[config.mk]
export PLATFORM = ihp-sg13g2
export DESIGN_NAME = mem_bist_ctrl
export DESIGN_NICKNAME = d
export VERILOG_FILES = /design/src/rtl/mem_bist_pkg.sv /design/src/rtl/mem_bist_patgen.sv /design/src/rtl/mem_bist_ctrl.sv
export SDC_FILE = /design/constraint.sdc
export NUM_CORES = 1
export LEC_CHECK = 0
export ABC_AREA = 1
export BUFFER_PORTS_ARGS = -buffer_cell sg13g2_buf_2
export CAP_MARGIN = 20
export CORE_MARGIN = 24
export CORE_UTILIZATION = 62
export DETAILED_ROUTE_END_ITERATION = 10
export GPL_TIMING_DRIVEN = 0
export HOLD_SLACK_MARGIN = 0.12
export PLACE_DENSITY = 0.88
export SLEW_MARGIN = 20
export SYNTH_ARGS = -nofsm -noshare
export SYNTH_HDL_FRONTEND = slang
export SYNTH_SLANG_ARGS = --single-unit
[constraint.sdc]
create_clock -name clk_i -period 2.9 [get_ports clk_i]
set_input_delay 0.725 -clock clk_i [delete_from_list [all_inputs] [get_ports clk_i]]
set_output_delay 0.725 -clock clk_i [all_outputs]
set_load 0.03 [all_outputs]
[src/rtl/mem_bist_pkg.sv]
// Shared types and constants for the memory BIST controller and its pattern generator.
package mem_bist_pkg;

    typedef enum logic [2:0] {
        IDLE  = 3'd0,
        WRITE = 3'd1,
        GAP   = 3'd2,
        READ  = 3'd3,
        DONE  = 3'd4
    } state_t;

    localparam logic [1:0] PAT_ADDR  = 2'd0;
    localparam logic [1:0] PAT_CHK   = 2'd1;
    localparam logic [1:0] PAT_NADDR = 2'd2;
    localparam logic [1:0] PAT_LFSR  = 2'd3;

    // Right-shifting Galois masks; bit k set means tap x^(k+1)
    localparam logic [63:0] LFSR_TAPS_4  = 64'h0000_0000_0000_000C;
    localparam logic [63:0] LFSR_TAPS_8  = 64'h0000_0000_0000_00B8;
    localparam logic [63:0] LFSR_TAPS_16 = 64'h0000_0000_0000_B400;
    localparam logic [63:0] LFSR_TAPS_32 = 64'h0000_0000_8020_0003;
    localparam logic [63:0] LFSR_TAPS_64 = 64'hD800_0000_0000_0000;

    function automatic logic [63:0] lfsr_taps(input int unsigned width);
        logic [63:0] taps;
        case (width)
            32'd4:   taps = LFSR_TAPS_4;
            32'd8:   taps = LFSR_TAPS_8;
            32'd16:  taps = LFSR_TAPS_16;
            32'd32:  taps = LFSR_TAPS_32;
            32'd64:  taps = LFSR_TAPS_64;
            default: taps = LFSR_TAPS_16;
        endcase
        return taps;
    endfunction

endpackage

[src/rtl/mem_bist_patgen.sv]
// Data pattern generator: combinational pattern from (sel, addr, lfsr) plus a loadable/steppable LFSR.
module mem_bist_patgen
    import mem_bist_pkg::*;
#(
    parameter int          WIDTH      = 16,
    parameter int          ADDR_WIDTH = 6,
    parameter logic [15:0] SEED       = 16'hACE1
) (
    input  logic                  clk_i,
    input  logic                  rst_i,
    input  logic [1:0]            sel,
    input  logic [ADDR_WIDTH-1:0] addr,
    input  logic                  load,
    input  logic                  step,
    output logic [WIDTH-1:0]      pattern
);
    localparam logic [WIDTH-1:0] SEED_W = WIDTH'(SEED);
    localparam logic [WIDTH-1:0] TAPS   = WIDTH'(lfsr_taps(WIDTH));
    localparam logic [WIDTH-1:0] CHK    = {(WIDTH/2){2'b10}};

    logic [WIDTH-1:0] lfsr_r;
    logic [WIDTH-1:0] lfsr_next_s;

    assign lfsr_next_s = lfsr_r[0] ? ({1'b0, lfsr_r[WIDTH-1:1]} ^ TAPS) : {1'b0, lfsr_r[WIDTH-1:1]};

    // LFSR state: reseeded at the start of each phase, advanced per completed transfer
    always_ff @(posedge clk_i) begin
        if (rst_i) begin
            lfsr_r <= {WIDTH{1'b0}};
        end else if (load) begin
            lfsr_r <= SEED_W;
        end else if (step) begin
            lfsr_r <= lfsr_next_s;
        end else begin
            lfsr_r <= lfsr_r;
        end
    end

    // Pattern selection for the current address
    always_comb begin
        pattern = {WIDTH{1'b0}};
        case (sel)
            PAT_ADDR:  pattern = WIDTH'(addr);
            PAT_CHK:   pattern = addr[0] ? ~CHK : CHK;
            PAT_NADDR: pattern = ~(WIDTH'(addr));
            PAT_LFSR:  pattern = lfsr_r;
            default:   pattern = {WIDTH{1'b0}};
        endcase
    end

endmodule

[src/rtl/mem_bist_ctrl.sv]
// Memory BIST master: writes a pattern over an address range, reads it back and reports mismatches.
// Define MEM_BIST_TIMEOUT_EN to enable the per-transfer ready timeout.
module mem_bist_ctrl
    import mem_bist_pkg::*;
#(
    parameter int          WIDTH      = 16,
    parameter int          DEPTH      = 64,
    parameter int          ADDR_WIDTH = $clog2(DEPTH),
    parameter logic [15:0] SEED       = 16'hACE1,
    parameter int          TIMEOUT    = 32
) (
    input  logic                  clk_i,
    input  logic                  rst_i,
    input  logic                  start_i,
    input  logic [ADDR_WIDTH-1:0] s_loc_i,
    input  logic [ADDR_WIDTH:0]   no_of_loc_i,
    input  logic [1:0]            pattern_sel_i,
    output logic                  valid_o,
    output logic                  wr_rd_o,
    output logic [ADDR_WIDTH-1:0] addr_o,
    output logic [WIDTH-1:0]      wdata_o,
    input  logic [WIDTH-1:0]      rdata_i,
    input  logic                  ready_i,
    output logic                  busy_o,
    output logic                  done_o,
    output logic                  pass_o,
    output logic [ADDR_WIDTH:0]   err_cnt_o,
    output logic [ADDR_WIDTH-1:0] first_err_addr_o,
    output logic                  timeout_o
);
    localparam int                    CNT_W     = ADDR_WIDTH + 1;
    localparam logic [CNT_W-1:0]      DEPTH_C   = CNT_W'(DEPTH);
    localparam logic [ADDR_WIDTH-1:0] LAST_ADDR = ADDR_WIDTH'(DEPTH - 1);

    state_t                state_r;
    logic [ADDR_WIDTH-1:0] addr_r, s_loc_r, first_err_r, addr_inc_s;
    logic [CNT_W-1:0]      count_r, remain_r, err_cnt_r, n_clamped_s;
    logic [1:0]            sel_r;
    logic                  valid_r, wr_rd_r, busy_r, done_r, pass_r, timeout_r;
    logic                  handshake_s, last_s, mismatch_s, tmo_hit_s, pat_load_s;
    logic [WIDTH-1:0]      pat_s;

    assign handshake_s = valid_r & ready_i;
    assign last_s      = (remain_r == CNT_W'(1));
    assign mismatch_s  = (rdata_i != pat_s);
    assign addr_inc_s  = (addr_r == LAST_ADDR) ? {ADDR_WIDTH{1'b0}} : addr_r + ADDR_WIDTH'(1);
    assign n_clamped_s = (no_of_loc_i > DEPTH_C) ? DEPTH_C : no_of_loc_i;
    assign pat_load_s  = ((state_r == IDLE) & start_i) | (state_r == GAP);

    mem_bist_patgen #(
        .WIDTH      (WIDTH),
        .ADDR_WIDTH (ADDR_WIDTH),
        .SEED       (SEED)
    ) u_patgen (
        .clk_i   (clk_i),
        .rst_i   (rst_i),
        .sel     (sel_r),
        .addr    (addr_r),
        .load    (pat_load_s),
        .step    (handshake_s),
        .pattern (pat_s)
    );

`ifdef MEM_BIST_TIMEOUT_EN
    localparam int               TMO_W   = $clog2(TIMEOUT + 1);
    localparam logic [TMO_W-1:0] TMO_MAX = TMO_W'(TIMEOUT - 1);

    logic [TMO_W-1:0] tmo_cnt_r;

    assign tmo_hit_s = valid_r & ~ready_i & (tmo_cnt_r == TMO_MAX);

    // Wait-cycle counter; restarts whenever no request is pending or a handshake completes
    always_ff @(posedge clk_i) begin
        if (rst_i) begin
            tmo_cnt_r <= {TMO_W{1'b0}};
        end else if (!valid_r || ready_i) begin
            tmo_cnt_r <= {TMO_W{1'b0}};
        end else if (tmo_cnt_r != TMO_MAX) begin
            tmo_cnt_r <= tmo_cnt_r + TMO_W'(1);
        end else begin
            tmo_cnt_r <= tmo_cnt_r;
        end
    end
`else
    logic unused_timeout_s;

    assign tmo_hit_s        = 1'b0;
    assign unused_timeout_s = (TIMEOUT > 0);
`endif

    // Main sequencer with registered handshake and status outputs
    always_ff @(posedge clk_i) begin
        if (rst_i) begin
            state_r     <= IDLE;
            addr_r      <= {ADDR_WIDTH{1'b0}};
            s_loc_r     <= {ADDR_WIDTH{1'b0}};
            first_err_r <= {ADDR_WIDTH{1'b0}};
            count_r     <= {CNT_W{1'b0}};
            remain_r    <= {CNT_W{1'b0}};
            err_cnt_r   <= {CNT_W{1'b0}};
            sel_r       <= 2'b00;
            valid_r     <= 1'b0;
            wr_rd_r     <= 1'b0;
            busy_r      <= 1'b0;
            done_r      <= 1'b0;
            pass_r      <= 1'b0;
            timeout_r   <= 1'b0;
        end else begin
            done_r <= 1'b0;
            case (state_r)
                IDLE: begin
                    if (start_i) begin
                        sel_r       <= pattern_sel_i;
                        s_loc_r     <= s_loc_i;
                        addr_r      <= s_loc_i;
                        count_r     <= n_clamped_s;
                        remain_r    <= n_clamped_s;
                        err_cnt_r   <= {CNT_W{1'b0}};
                        first_err_r <= {ADDR_WIDTH{1'b0}};
                        pass_r      <= 1'b0;
                        timeout_r   <= 1'b0;
                        busy_r      <= 1'b1;
                        if (n_clamped_s == {CNT_W{1'b0}}) begin
                            state_r <= DONE;
                        end else begin
                            state_r <= WRITE;
                            valid_r <= 1'b1;
                            wr_rd_r <= 1'b1;
                        end
                    end
                end
                WRITE, READ: begin
                    if (tmo_hit_s) begin
                        timeout_r <= 1'b1;
                        err_cnt_r <= {CNT_W{1'b1}};
                        valid_r   <= 1'b0;
                        wr_rd_r   <= 1'b0;
                        state_r   <= DONE;
                    end else if (handshake_s) begin
                        addr_r   <= addr_inc_s;
                        remain_r <= remain_r - CNT_W'(1);
                        // The read phase scores the word present in this handshake cycle
                        if (state_r == READ && mismatch_s) begin
                            if (err_cnt_r == {CNT_W{1'b0}}) begin
                                first_err_r <= addr_r;
                            end
                            if (err_cnt_r != {CNT_W{1'b1}}) begin
                                err_cnt_r <= err_cnt_r + CNT_W'(1);
                            end
                        end
                        if (last_s) begin
                            valid_r <= 1'b0;
                            wr_rd_r <= 1'b0;
                            state_r <= (state_r == WRITE) ? GAP : DONE;
                        end
                    end
                end
                GAP: begin
                    addr_r   <= s_loc_r;
                    remain_r <= count_r;
                    valid_r  <= 1'b1;
                    wr_rd_r  <= 1'b0;
                    state_r  <= READ;
                end
                DONE: begin
                    done_r  <= 1'b1;
                    busy_r  <= 1'b0;
                    pass_r  <= (err_cnt_r == {CNT_W{1'b0}});
                    state_r <= IDLE;
                end
                default: begin
                    valid_r <= 1'b0;
                    state_r <= IDLE;
                end
            endcase
        end
    end

    assign valid_o          = valid_r;
    assign wr_rd_o          = wr_rd_r;
    assign addr_o           = addr_r;
    assign wdata_o          = (state_r == WRITE) ? pat_s : {WIDTH{1'b0}};
    assign busy_o           = busy_r;
    assign done_o           = done_r;
    assign pass_o           = pass_r;
    assign err_cnt_o        = err_cnt_r;
    assign first_err_addr_o = first_err_r;
    assign timeout_o        = timeout_r;

endmodule

==> impl_results.md, run 1 <==
- XOR/XNOR Fraction of Synth Area: 1.72%
- Drt pass-1 iters: 4
- Slew @ Worst Pin: 282 ps
- Hold EP: s_loc_r[3]
- Commonest non-fill, non-tap cell in the layout: nand2_1
- Critical path capture point type: output port
- Die X: 159 um
- Via density: 5.67
- GR Metal4 Demand/Resource: 0.140%
- Initial Util: 65.1%
- Final RePlAce weighted congestion: 0.516
- Power share of the combinational group: 43.7%
- Total power: 4.41 mW
- Core ar.: 0.0117 mm^2
- Yosys cell types: 33
- Reg area: 0.00318 mm^2
- Port buffer count: 73
- Flop pwr share: 40.3%
- Clk root buf: buf_4
- Hold depth: 2
- Syn Inst Count: 582
- Global-route track usage on Metal3: 14.7%
- Cells along the critical path: buf_4, buf_1, nor2_1, buf_2, buf_2, inv_2, buf_1, nor2_2, buf_2, inv_1, buf_1, a21oi_1, buf_2
- Leak: 198 nW
- Fraction of the cycle the final worst path needs: 93.8%
- Min-Delay Path Class: reg -> reg
- Max Fclk: 368 MHz
- Worst r2r path cells: 16
- Min-Delay Startpoint: s_loc_r[3]
- DR WL/cell: 22.6 um
- Internal power: 2.76 mW
- Switching Share: 37.5%
- Most frequent CP cell: buf_2
- Mapped Area: 0.00761 mm^2
- Metal4 WL: 1.01 mm
- Vias in the first global route: 4313
- Largest family of logic cells by synthesized area: simple AND/OR/NAND/NOR gates
- Area Growth Syn to Fin: 23.9%
- Syn_area_per_cell: 13.1 um^2
- Metal2 usage in global routing: 23.5%
- RR Endpoint: first_err_addr_o[5]
- Yosys top cell area share: 41.9%
- Diode count: 0
- Maximum Capacitance Violations: 0
- Final nets: 802
- Clock Power Share: 16.0%
- Num CTS Buffers: 17
- Clock-pin transition on the worst setup and hold timing paths: 30 ps
- Slowest cell on crit path: dfrbpq_1
- Sw power: 1.66 mW
- RSZ-0062 raised after global routing: no
- Most Used Layer, Global Route: Metal2
- Slew Limit Fails: 0
- Final setup margin: 179 ps
- Total track usage: 9.35%
- Area of the multi-input gates: 0.00361 mm^2
- Main area contributors after synthesis: dfrbpq_1, nand2_1, nor2_1
- Post-Route WL: 17.6 mm
- CTS HTree Levels: 4
- Number of remaining DRC errors: 0
- Sequential fraction of the synthesis area: 41.9%
- Half-perimeter wire length after placement: 14.2 mm
- Reg2reg start: addr_o[0]
- Ys Warns: 1
- Die height: 159 um
- Clk buf depth: 2
- First-pass GRT wire length: 27.3 mm
- Pwr dens: 468 mW/mm^2
- Wl on Metal2: 8.85 mm
- Worst skew pair latency: 330 ps
- IO Pins: 76
- Wire length on Metal3: 7.72 mm
- Post-DP Area: 0.00894 mm^2
- Failing checks: max-fanout violations
- Share of layout cells above drive strength 1: 17.3%
- Leading area contributor after synthesis: dfrbpq_1
- Commonest cells after routing, fill and taps aside: nand2_1, nor2_1, buf_2
- Proportion of synthesized area in mux cells: 0%
- Via count: 4425
- Post-route cell area: 0.00942 mm^2
- TNS Setup: 0 ps
- Die ar.: 0.0252 mm^2
- Final hold violations: 0
- Post-Place Setup Slack: 389 ps
- FF-to-FF setup slack: 1040 ps
- Clock sink count: 65
- Synth Register Bits: 65
- WP data arrival: 2000 ps
- Grt total ovfl: 0
- Final setup violation count: 0
- Status: complete, but fails checks
- Fillers: 506
- Startpoint Class: flop
- Initial drt markers: 383
- Largest net degree at the start of global routing: 17
- Initial antenna violation count: 0
- Worst-path fanout max: 8
- Clock skew: 3.56 ps
- Kind of critical path: reg -> out
- Tapcell Cnt: 0
- Number of max-fanout violations in the final report: 1
- Clock tree from TritonCTS: built
- Postcts setup bufs: 0
- Worst VDD drop: 7090 uV
- Simple-Gate Fraction of Synth Area: 29.8%
- Slew headroom: 88.7%
- Final min period: 2720 ps
- Post-synthesis compound-gate area fraction: 15.9%
- Post-route ant nets: 0
- CP required: 2170 ps
- Worst path max stage delay: 170 ps
- Row cnt: 28
[how the worst max path moves through the flow]
stage	start	endpoint	slack, ps	cells after the start
after floorplan	state_r[0]	wdata_o[11]	1060	7
after global placement	state_r[0]	wdata_o[5]	700	8
after detailed placement	state_r[2]	wdata_o[15]	390	13
after CTS	state_r[2]	wdata_o[2]	30	13
after global routing	state_r[2]	wdata_o[11]	40	13
final	state_r[2]	wdata_o[7]	180	13
[logic make-up after synthesis]
family,Yosys count
AO/OA/AOI/OAI,125
XOR/XNOR,9
other,2
AND/OR/NAND/NOR,276
flip-flops,65
buffers and inverters,105
[layout make-up]
cell class                      count  area share, %
Multi-Input combinational cell    410           38.3
Sequential cell                    65           33.8
Timing Repair Buffer              102           9.30
Tie cell                           66           5.08
Inverter                           71           4.35
Buffer                             34           4.20
Clock buffer                       17           4.16
Clock inverter                     15          0.866
[stage by stage]
stage	cells	utilization [%]	hold slack [ps]
after floorplan	646	-	266
after global placement	719	74.7	277
after detailed placement	748	76.5	281
after CTS	780	80.6	291
after global routing	780	80.7	305
final	780	80.7	292
[critical path, delay by kind of cell (launching register included)]
family | cells | cell delay [ps]
DFF | 1 | 170
AOI/OAI and AO/OA | 1 | 100
and+or+nand+nor | 2 | 210
buffers and inverters | 10 | 1180
[power by group through the flow]
stage / clock network [mW] / registers [mW] / logic, mW
floorplan: 0 / 1.86 / 1.21
global placement: 0 / 1.77 / 1.75
detailed placement: 0 / 1.79 / 1.88
CTS: 0.710 / 1.78 / 1.90
global route: 0.751 / 1.80 / 2.12
finish: 0.706 / 1.78 / 1.93
[synthesized netlist by cell type]
master,n
nand4_1,13
nand2b_1,9
inv_2,3
nor2_1,88
tielo,1
nor3_2,2
buf_8,5
buf_2,9
inv_1,66
a21oi_1,65
nor3_1,13
and2_1,7
dfrbpq_1,65
nand2_1,91
nand2_2,4
xor2_1,3
nand3b_1,3
nor2_2,6
xnor2_1,6
a21o_1,2
tiehi,1
nand3_1,30
a22oi_1,6
inv_8,1
nor2b_2,3
buf_4,7
nor2b_1,3
buf_1,13
nor4_1,4
a221oi_1,9
inv_4,1
o21ai_1,42
a21oi_2,1
[flip-flops by register name, summed over array words and instances, names as in the netlist]
signal / cells
u_patgen.lfsr_r: 16
count_r: 7
err_cnt_o: 7
remain_r: 7
addr_o: 6
first_err_addr_o: 6
s_loc_r: 6
state_r: 3
sel_r: 2
busy_o: 1
done_o: 1
pass_o: 1
valid_o: 1
wr_rd_o: 1
[repair_timing]
item / in CTS / in global routing
gates resized for setup: 0 / 3
endpoints found under the setup margin: 0 / 8
hold buffers: 0 / 0
[metal layers]
layer | vias to the layer above | part of all wire [%]
Metal5 | - | 0.11
Metal4 | 4 | 5.7
Metal3 | 220 | 44
Metal2 | 1922 | 50
Metal1 | 2279 | -
(Power assumes the default switching activity.)
==> inputs of run 2 (changes only) <==
CORE_MARGIN = 22   (was 24)
clock period = 3.3 ns   (was 2.9 ns; I/O delays follow)
==> impl_results.md, run 2 (same netlist as run 1, synthesis figures left out) <==
- Largest net degree at the start of global routing: 17
- Worst skew pair latency: 330 ps
- Status: complete, but fails checks
- Commonest non-fill, non-tap cell in the layout: nand2_1
- Fin Hold WS: 286 ps
- Min-Delay Path Class: reg -> reg
- IO Pins: 76
- Port buffer count: 73
- CTS Hold Bufs: 0
- Fin util: 77.8%
- Post-route ant nets: 0
- Fraction of the cycle the final worst path needs: 89.4%
- DR WL/cell: 22.5 um
- Sw power: 1.45 mW
- CTS HTree Levels: 4
- Initial drt markers: 367
- Number of max-fanout violations in the final report: 1
- Postcts setup bufs: 0
- Row cnt: 29
- Half-perimeter wire length after placement: 14.1 mm
- Clock Power Share: 16.1%
- WP data arrival: 2130 ps
- Num CTS Buffers: 17
- Clk buf depth: 2
- Diode count: 0
- Final min period: 2950 ps
- Max Fclk: 339 MHz
- Reg with most FFs: u_patgen.lfsr_r
- Final setup violation count: 0
- Die ar.: 0.0240 mm^2
- Slew Limit Fails: 0
- Final Non-Filler Cells: 780
- Die X: 155 um
- Startpoint Class: flop
- Switching Share: 37.4%
- Max reg flops: 16
- Worst-path fanout max: 8
- First-pass GRT wire length: 27.4 mm
- Leak: 219 nW
- Tapcell Cnt: 0
- Grt total ovfl: 0
- Post-route cell area: 0.00942 mm^2
- Total power: 3.87 mW
- Post-Route WL: 17.5 mm
- Post-DP Area: 0.00894 mm^2
- Final setup margin: 349 ps
- Flop pwr share: 40.6%
- Failing checks: max-fanout violations
- Total track usage: 10.0%
- Critical path capture point type: output port
- Commonest cells after routing, fill and taps aside: nand2_1, nor2_1, buf_2
- Post-Place Setup Slack: 679 ps
- Power share of the combinational group: 43.4%
- Clock skew: 7.65 ps
- Placed cell count: 748
- Core ar.: 0.0121 mm^2
- CTS resizes: 0
- Final nets: 802
- Worst r2r path cells: 14
- Pwr dens: 411 mW/mm^2
- Clock-pin transition on the worst setup and hold timing paths: 30 ps
- Via density: 5.75
- Hold depth: 2
- CP required: 2470 ps
- Initial Util: 62.8%
- Number of remaining DRC errors: 0
- Initial antenna violation count: 0
- Area Growth Syn to Fin: 23.8%
- Share of layout cells above drive strength 1: 16.9%
- Final hold violations: 0
- Vias in the first global route: 4298
- Clk root buf: buf_4
- Worst VDD drop: 7510 uV
- RSZ-0062 raised after global routing: no
- Maximum Capacitance Violations: 0
- Final RePlAce weighted congestion: 0.500
- Kind of critical path: reg -> out
- Slew @ Worst Pin: 260 ps
- Clock tree from TritonCTS: built
- Clock sink count: 65
- Drt pass-1 iters: 5
- Die height: 155 um
- Via count: 4488
- TNS Setup: 0 ps
- Slew headroom: 89.6%
- Internal power: 2.42 mW
==> run 2: cell types whose count changed in the layout (fill, tap and decap cells not counted) <==
cell,previous run,this run
nor2_2,7,6
buf_2,84,82
nor2_1,87,88
buf_1,40,42
==> run 2: layout make-up <==
class	count	area (um^2)
Buffer	34	396
Clock buffer	17	392
Clock inverter	15	81.6
Fill cell	569	2690
Inverter	71	410
Multi-Input combinational cell	410	3600
Sequential cell	65	3180
Tie cell	66	479
Timing Repair Buffer	102	873
==> run 2: power by group through the flow <==
stage	Sequential, mW	Combinational (mW)	Clock [mW]
after floorplan	1.64	1.07	0
after global placement	1.56	1.53	0
after detailed placement	1.57	1.65	0
after CTS	1.57	1.66	0.628
after global routing	1.58	1.83	0.661
final	1.57	1.68	0.622
==> run 2: worst paths after layout <==
kind	slack [ps]	to	start
min reg2reg	290	wr_rd_o	wr_rd_o
max	350	wdata_o[5]	state_r[2]
min	290	wr_rd_o	wr_rd_o
max reg2reg	1370	remain_r[3]	state_r[2]
==> run 2: per-layer routing <==
metal / share of wire (%) / wire, um / global-route usage (%)
Metal2: 52 / 9090 / 26.0
Metal3: 43 / 7450 / 15.0
Metal4: 5.6 / 980 / 0.443
Metal5: 0 / 0 / 0
==> run 2: critical path, cell delays in order (launching register included) <==
cell	delay (ps)
dfrbpq_1	170
buf_4	70
buf_1	130
nor2_1	80
buf_2	100
buf_1	200
inv_2	80
buf_1	170
nor2_1	140
buf_1	190
inv_1	80
buf_1	150
a21oi_1	100
buf_2	130
==> inputs of run 3 (changes only) <==
SETUP_SLACK_MARGIN = 0.4   (was not set)
SLEW_MARGIN = not set   (was 20)
==> impl_results.md, run 3 (same netlist as run 1, synthesis figures left out) <==
- TNS Setup: 0 ps
- Via density: 5.72
- Clk root buf: buf_4
- Commonest non-fill, non-tap cell in the layout: nand2_1
- Max reg flops: 16
- Die ar.: 0.0240 mm^2
- Area Growth Syn to Fin: 24.0%
- Worst-path fanout max: 8
- Worst skew pair latency: 330 ps
- DR WL/cell: 22.5 um
- Slew @ Worst Pin: 269 ps
- Area of the multi-input gates: 0.00361 mm^2
- Final setup violation count: 0
- Post-Route WL: 17.6 mm
- Postcts setup bufs: 0
- Diode count: 0
- RSZ-0062 raised after global routing: no
- Final setup margin: 627 ps
- Half-perimeter wire length after placement: 14.1 mm
- Power share of the combinational group: 43.5%
- WP data arrival: 1850 ps
- Vias in the first global route: 4290
- Fraction of the cycle the final worst path needs: 81.0%
- Failing checks: max-fanout violations
- Via count: 4458
- IO Pins: 76
- Reg2reg start: state_r[2]
- Maximum Capacitance Violations: 0
- Grt total ovfl: 0
- CTS HTree Levels: 4
- Crit path from: state_r[2]
- RR Endpoint: remain_r[1]
- FF-to-FF setup slack: 1410 ps
- Min-Delay Startpoint: wr_rd_o
- Worst VDD drop: 7520 uV
- Share of layout cells above drive strength 1: 17.6%
- Number of max-fanout violations in the final report: 1
- Worst r2r path cells: 14
- Final nets: 802
- Startpoint Class: flop
- Initial drt markers: 292
- Hold depth: 2
- Core ar.: 0.0121 mm^2
- Initial Util: 62.8%
- Min-Delay Path Class: reg -> reg
- Flop pwr share: 40.5%
- CP required: 2470 ps
- Clock tree from TritonCTS: built
- Final min period: 2670 ps
- Reg area: 0.00318 mm^2
- Row cnt: 29
- First-pass GRT wire length: 27.4 mm
- Drt pass-1 iters: 5
- Pwr dens: 411 mW/mm^2
- Number of remaining DRC errors: 0
- Commonest cells after routing, fill and taps aside: nand2_1, nor2_1, buf_2
- Clock sink count: 65
- Kind of critical path: reg -> out
- Max Fclk: 374 MHz
- Clock Power Share: 16.1%
- Internal power: 2.43 mW
- Die X: 155 um
- Reg with most FFs: u_patgen.lfsr_r
- Slew Limit Fails: 0
- Die height: 155 um
- Post-route ant nets: 0
- Port buffer count: 73
- Fillers: 567
- Slew headroom: 89.3%
- Fin util: 77.9%
- Initial antenna violation count: 0
- Clock-pin transition on the worst setup and hold timing paths: 30 ps
- Final RePlAce weighted congestion: 0.500
- Sw power: 1.45 mW
- Clock skew: 7.86 ps
- Critical path capture point type: output port
- Leak: 218 nW
- Clk buf depth: 2
- Tapcell Cnt: 0
- Final hold violations: 0
- Crit path capture: wdata_o[5]
- Largest net degree at the start of global routing: 17
- Status: complete, but fails checks
- Num CTS Buffers: 17
- Switching Share: 37.4%
- Total power: 3.88 mW
- Post-Place Setup Slack: 679 ps
- Total track usage: 10.0%
[run 3: routing by layer]
layer / global-route usage (%) / routed length (um)
Metal3: 15.0 / 7430
Metal4: 0.443 / 893
Metal2: 26.0 / 9220
Metal5: 0 / 17
[run 3: worst max-delay path, cell delays in order (launching register included)]
cell	delay, ps
dfrbpq_1	170
buf_4	70
buf_1	130
nor2_1	80
buf_2	100
buf_2	140
inv_2	60
buf_2	130
nor2_2	90
buf_2	140
inv_1	60
buf_2	120
a21oi_1	80
buf_2	130
[run 3: how the worst min path moves through the flow]
stage,endpoint,slack (ps)
floorplan,count_r[2],270
global placement,s_loc_r[1],280
detailed placement,wr_rd_o,280
CTS,wr_rd_o,290
global route,s_loc_r[3],310
finish,wr_rd_o,290
[run 3: area by class of cell]
cell class	instances	share of cell area (%)
tie cells	66	5.08
inverters	71	4.35
clock inverters	15	0.866
flip-flops and latches	65	33.8
plain buffers	34	4.20
clock buffers	17	4.16
multi-input cells	410	38.2
repair buffers	102	9.33
[run 3: power by group through the flow]
stage          combinational (mW)  clock [mW]  sequential (mW)
5_1_grt                      1.84       0.660             1.58
6_report                     1.69       0.622             1.57
3_5_place_dp                 1.65           0             1.57
4_1_cts                      1.66       0.628             1.57
3_3_place_gp                 1.53           0             1.56
2_1_floorplan                1.07           0             1.64
[run 3: what timing repair did]
item / CTS / global route
resized for setup: 2 / 3
gates cloned: 0 / 0
setup endpoints to repair: 8 / 8
hold buffers: 0 / 0
hold endpoints to repair: 0 / 0
[run 3: metrics by stage]
step | area [um^2] | cells | hold WS (ps)
final | 9430 | 780 | 286
after global routing | 9430 | 780 | 308
after CTS | 9420 | 780 | 289
after detailed placement | 8940 | 748 | 281
after global placement | 8730 | 719 | 276
after floorplan | 8070 | 646 | 266
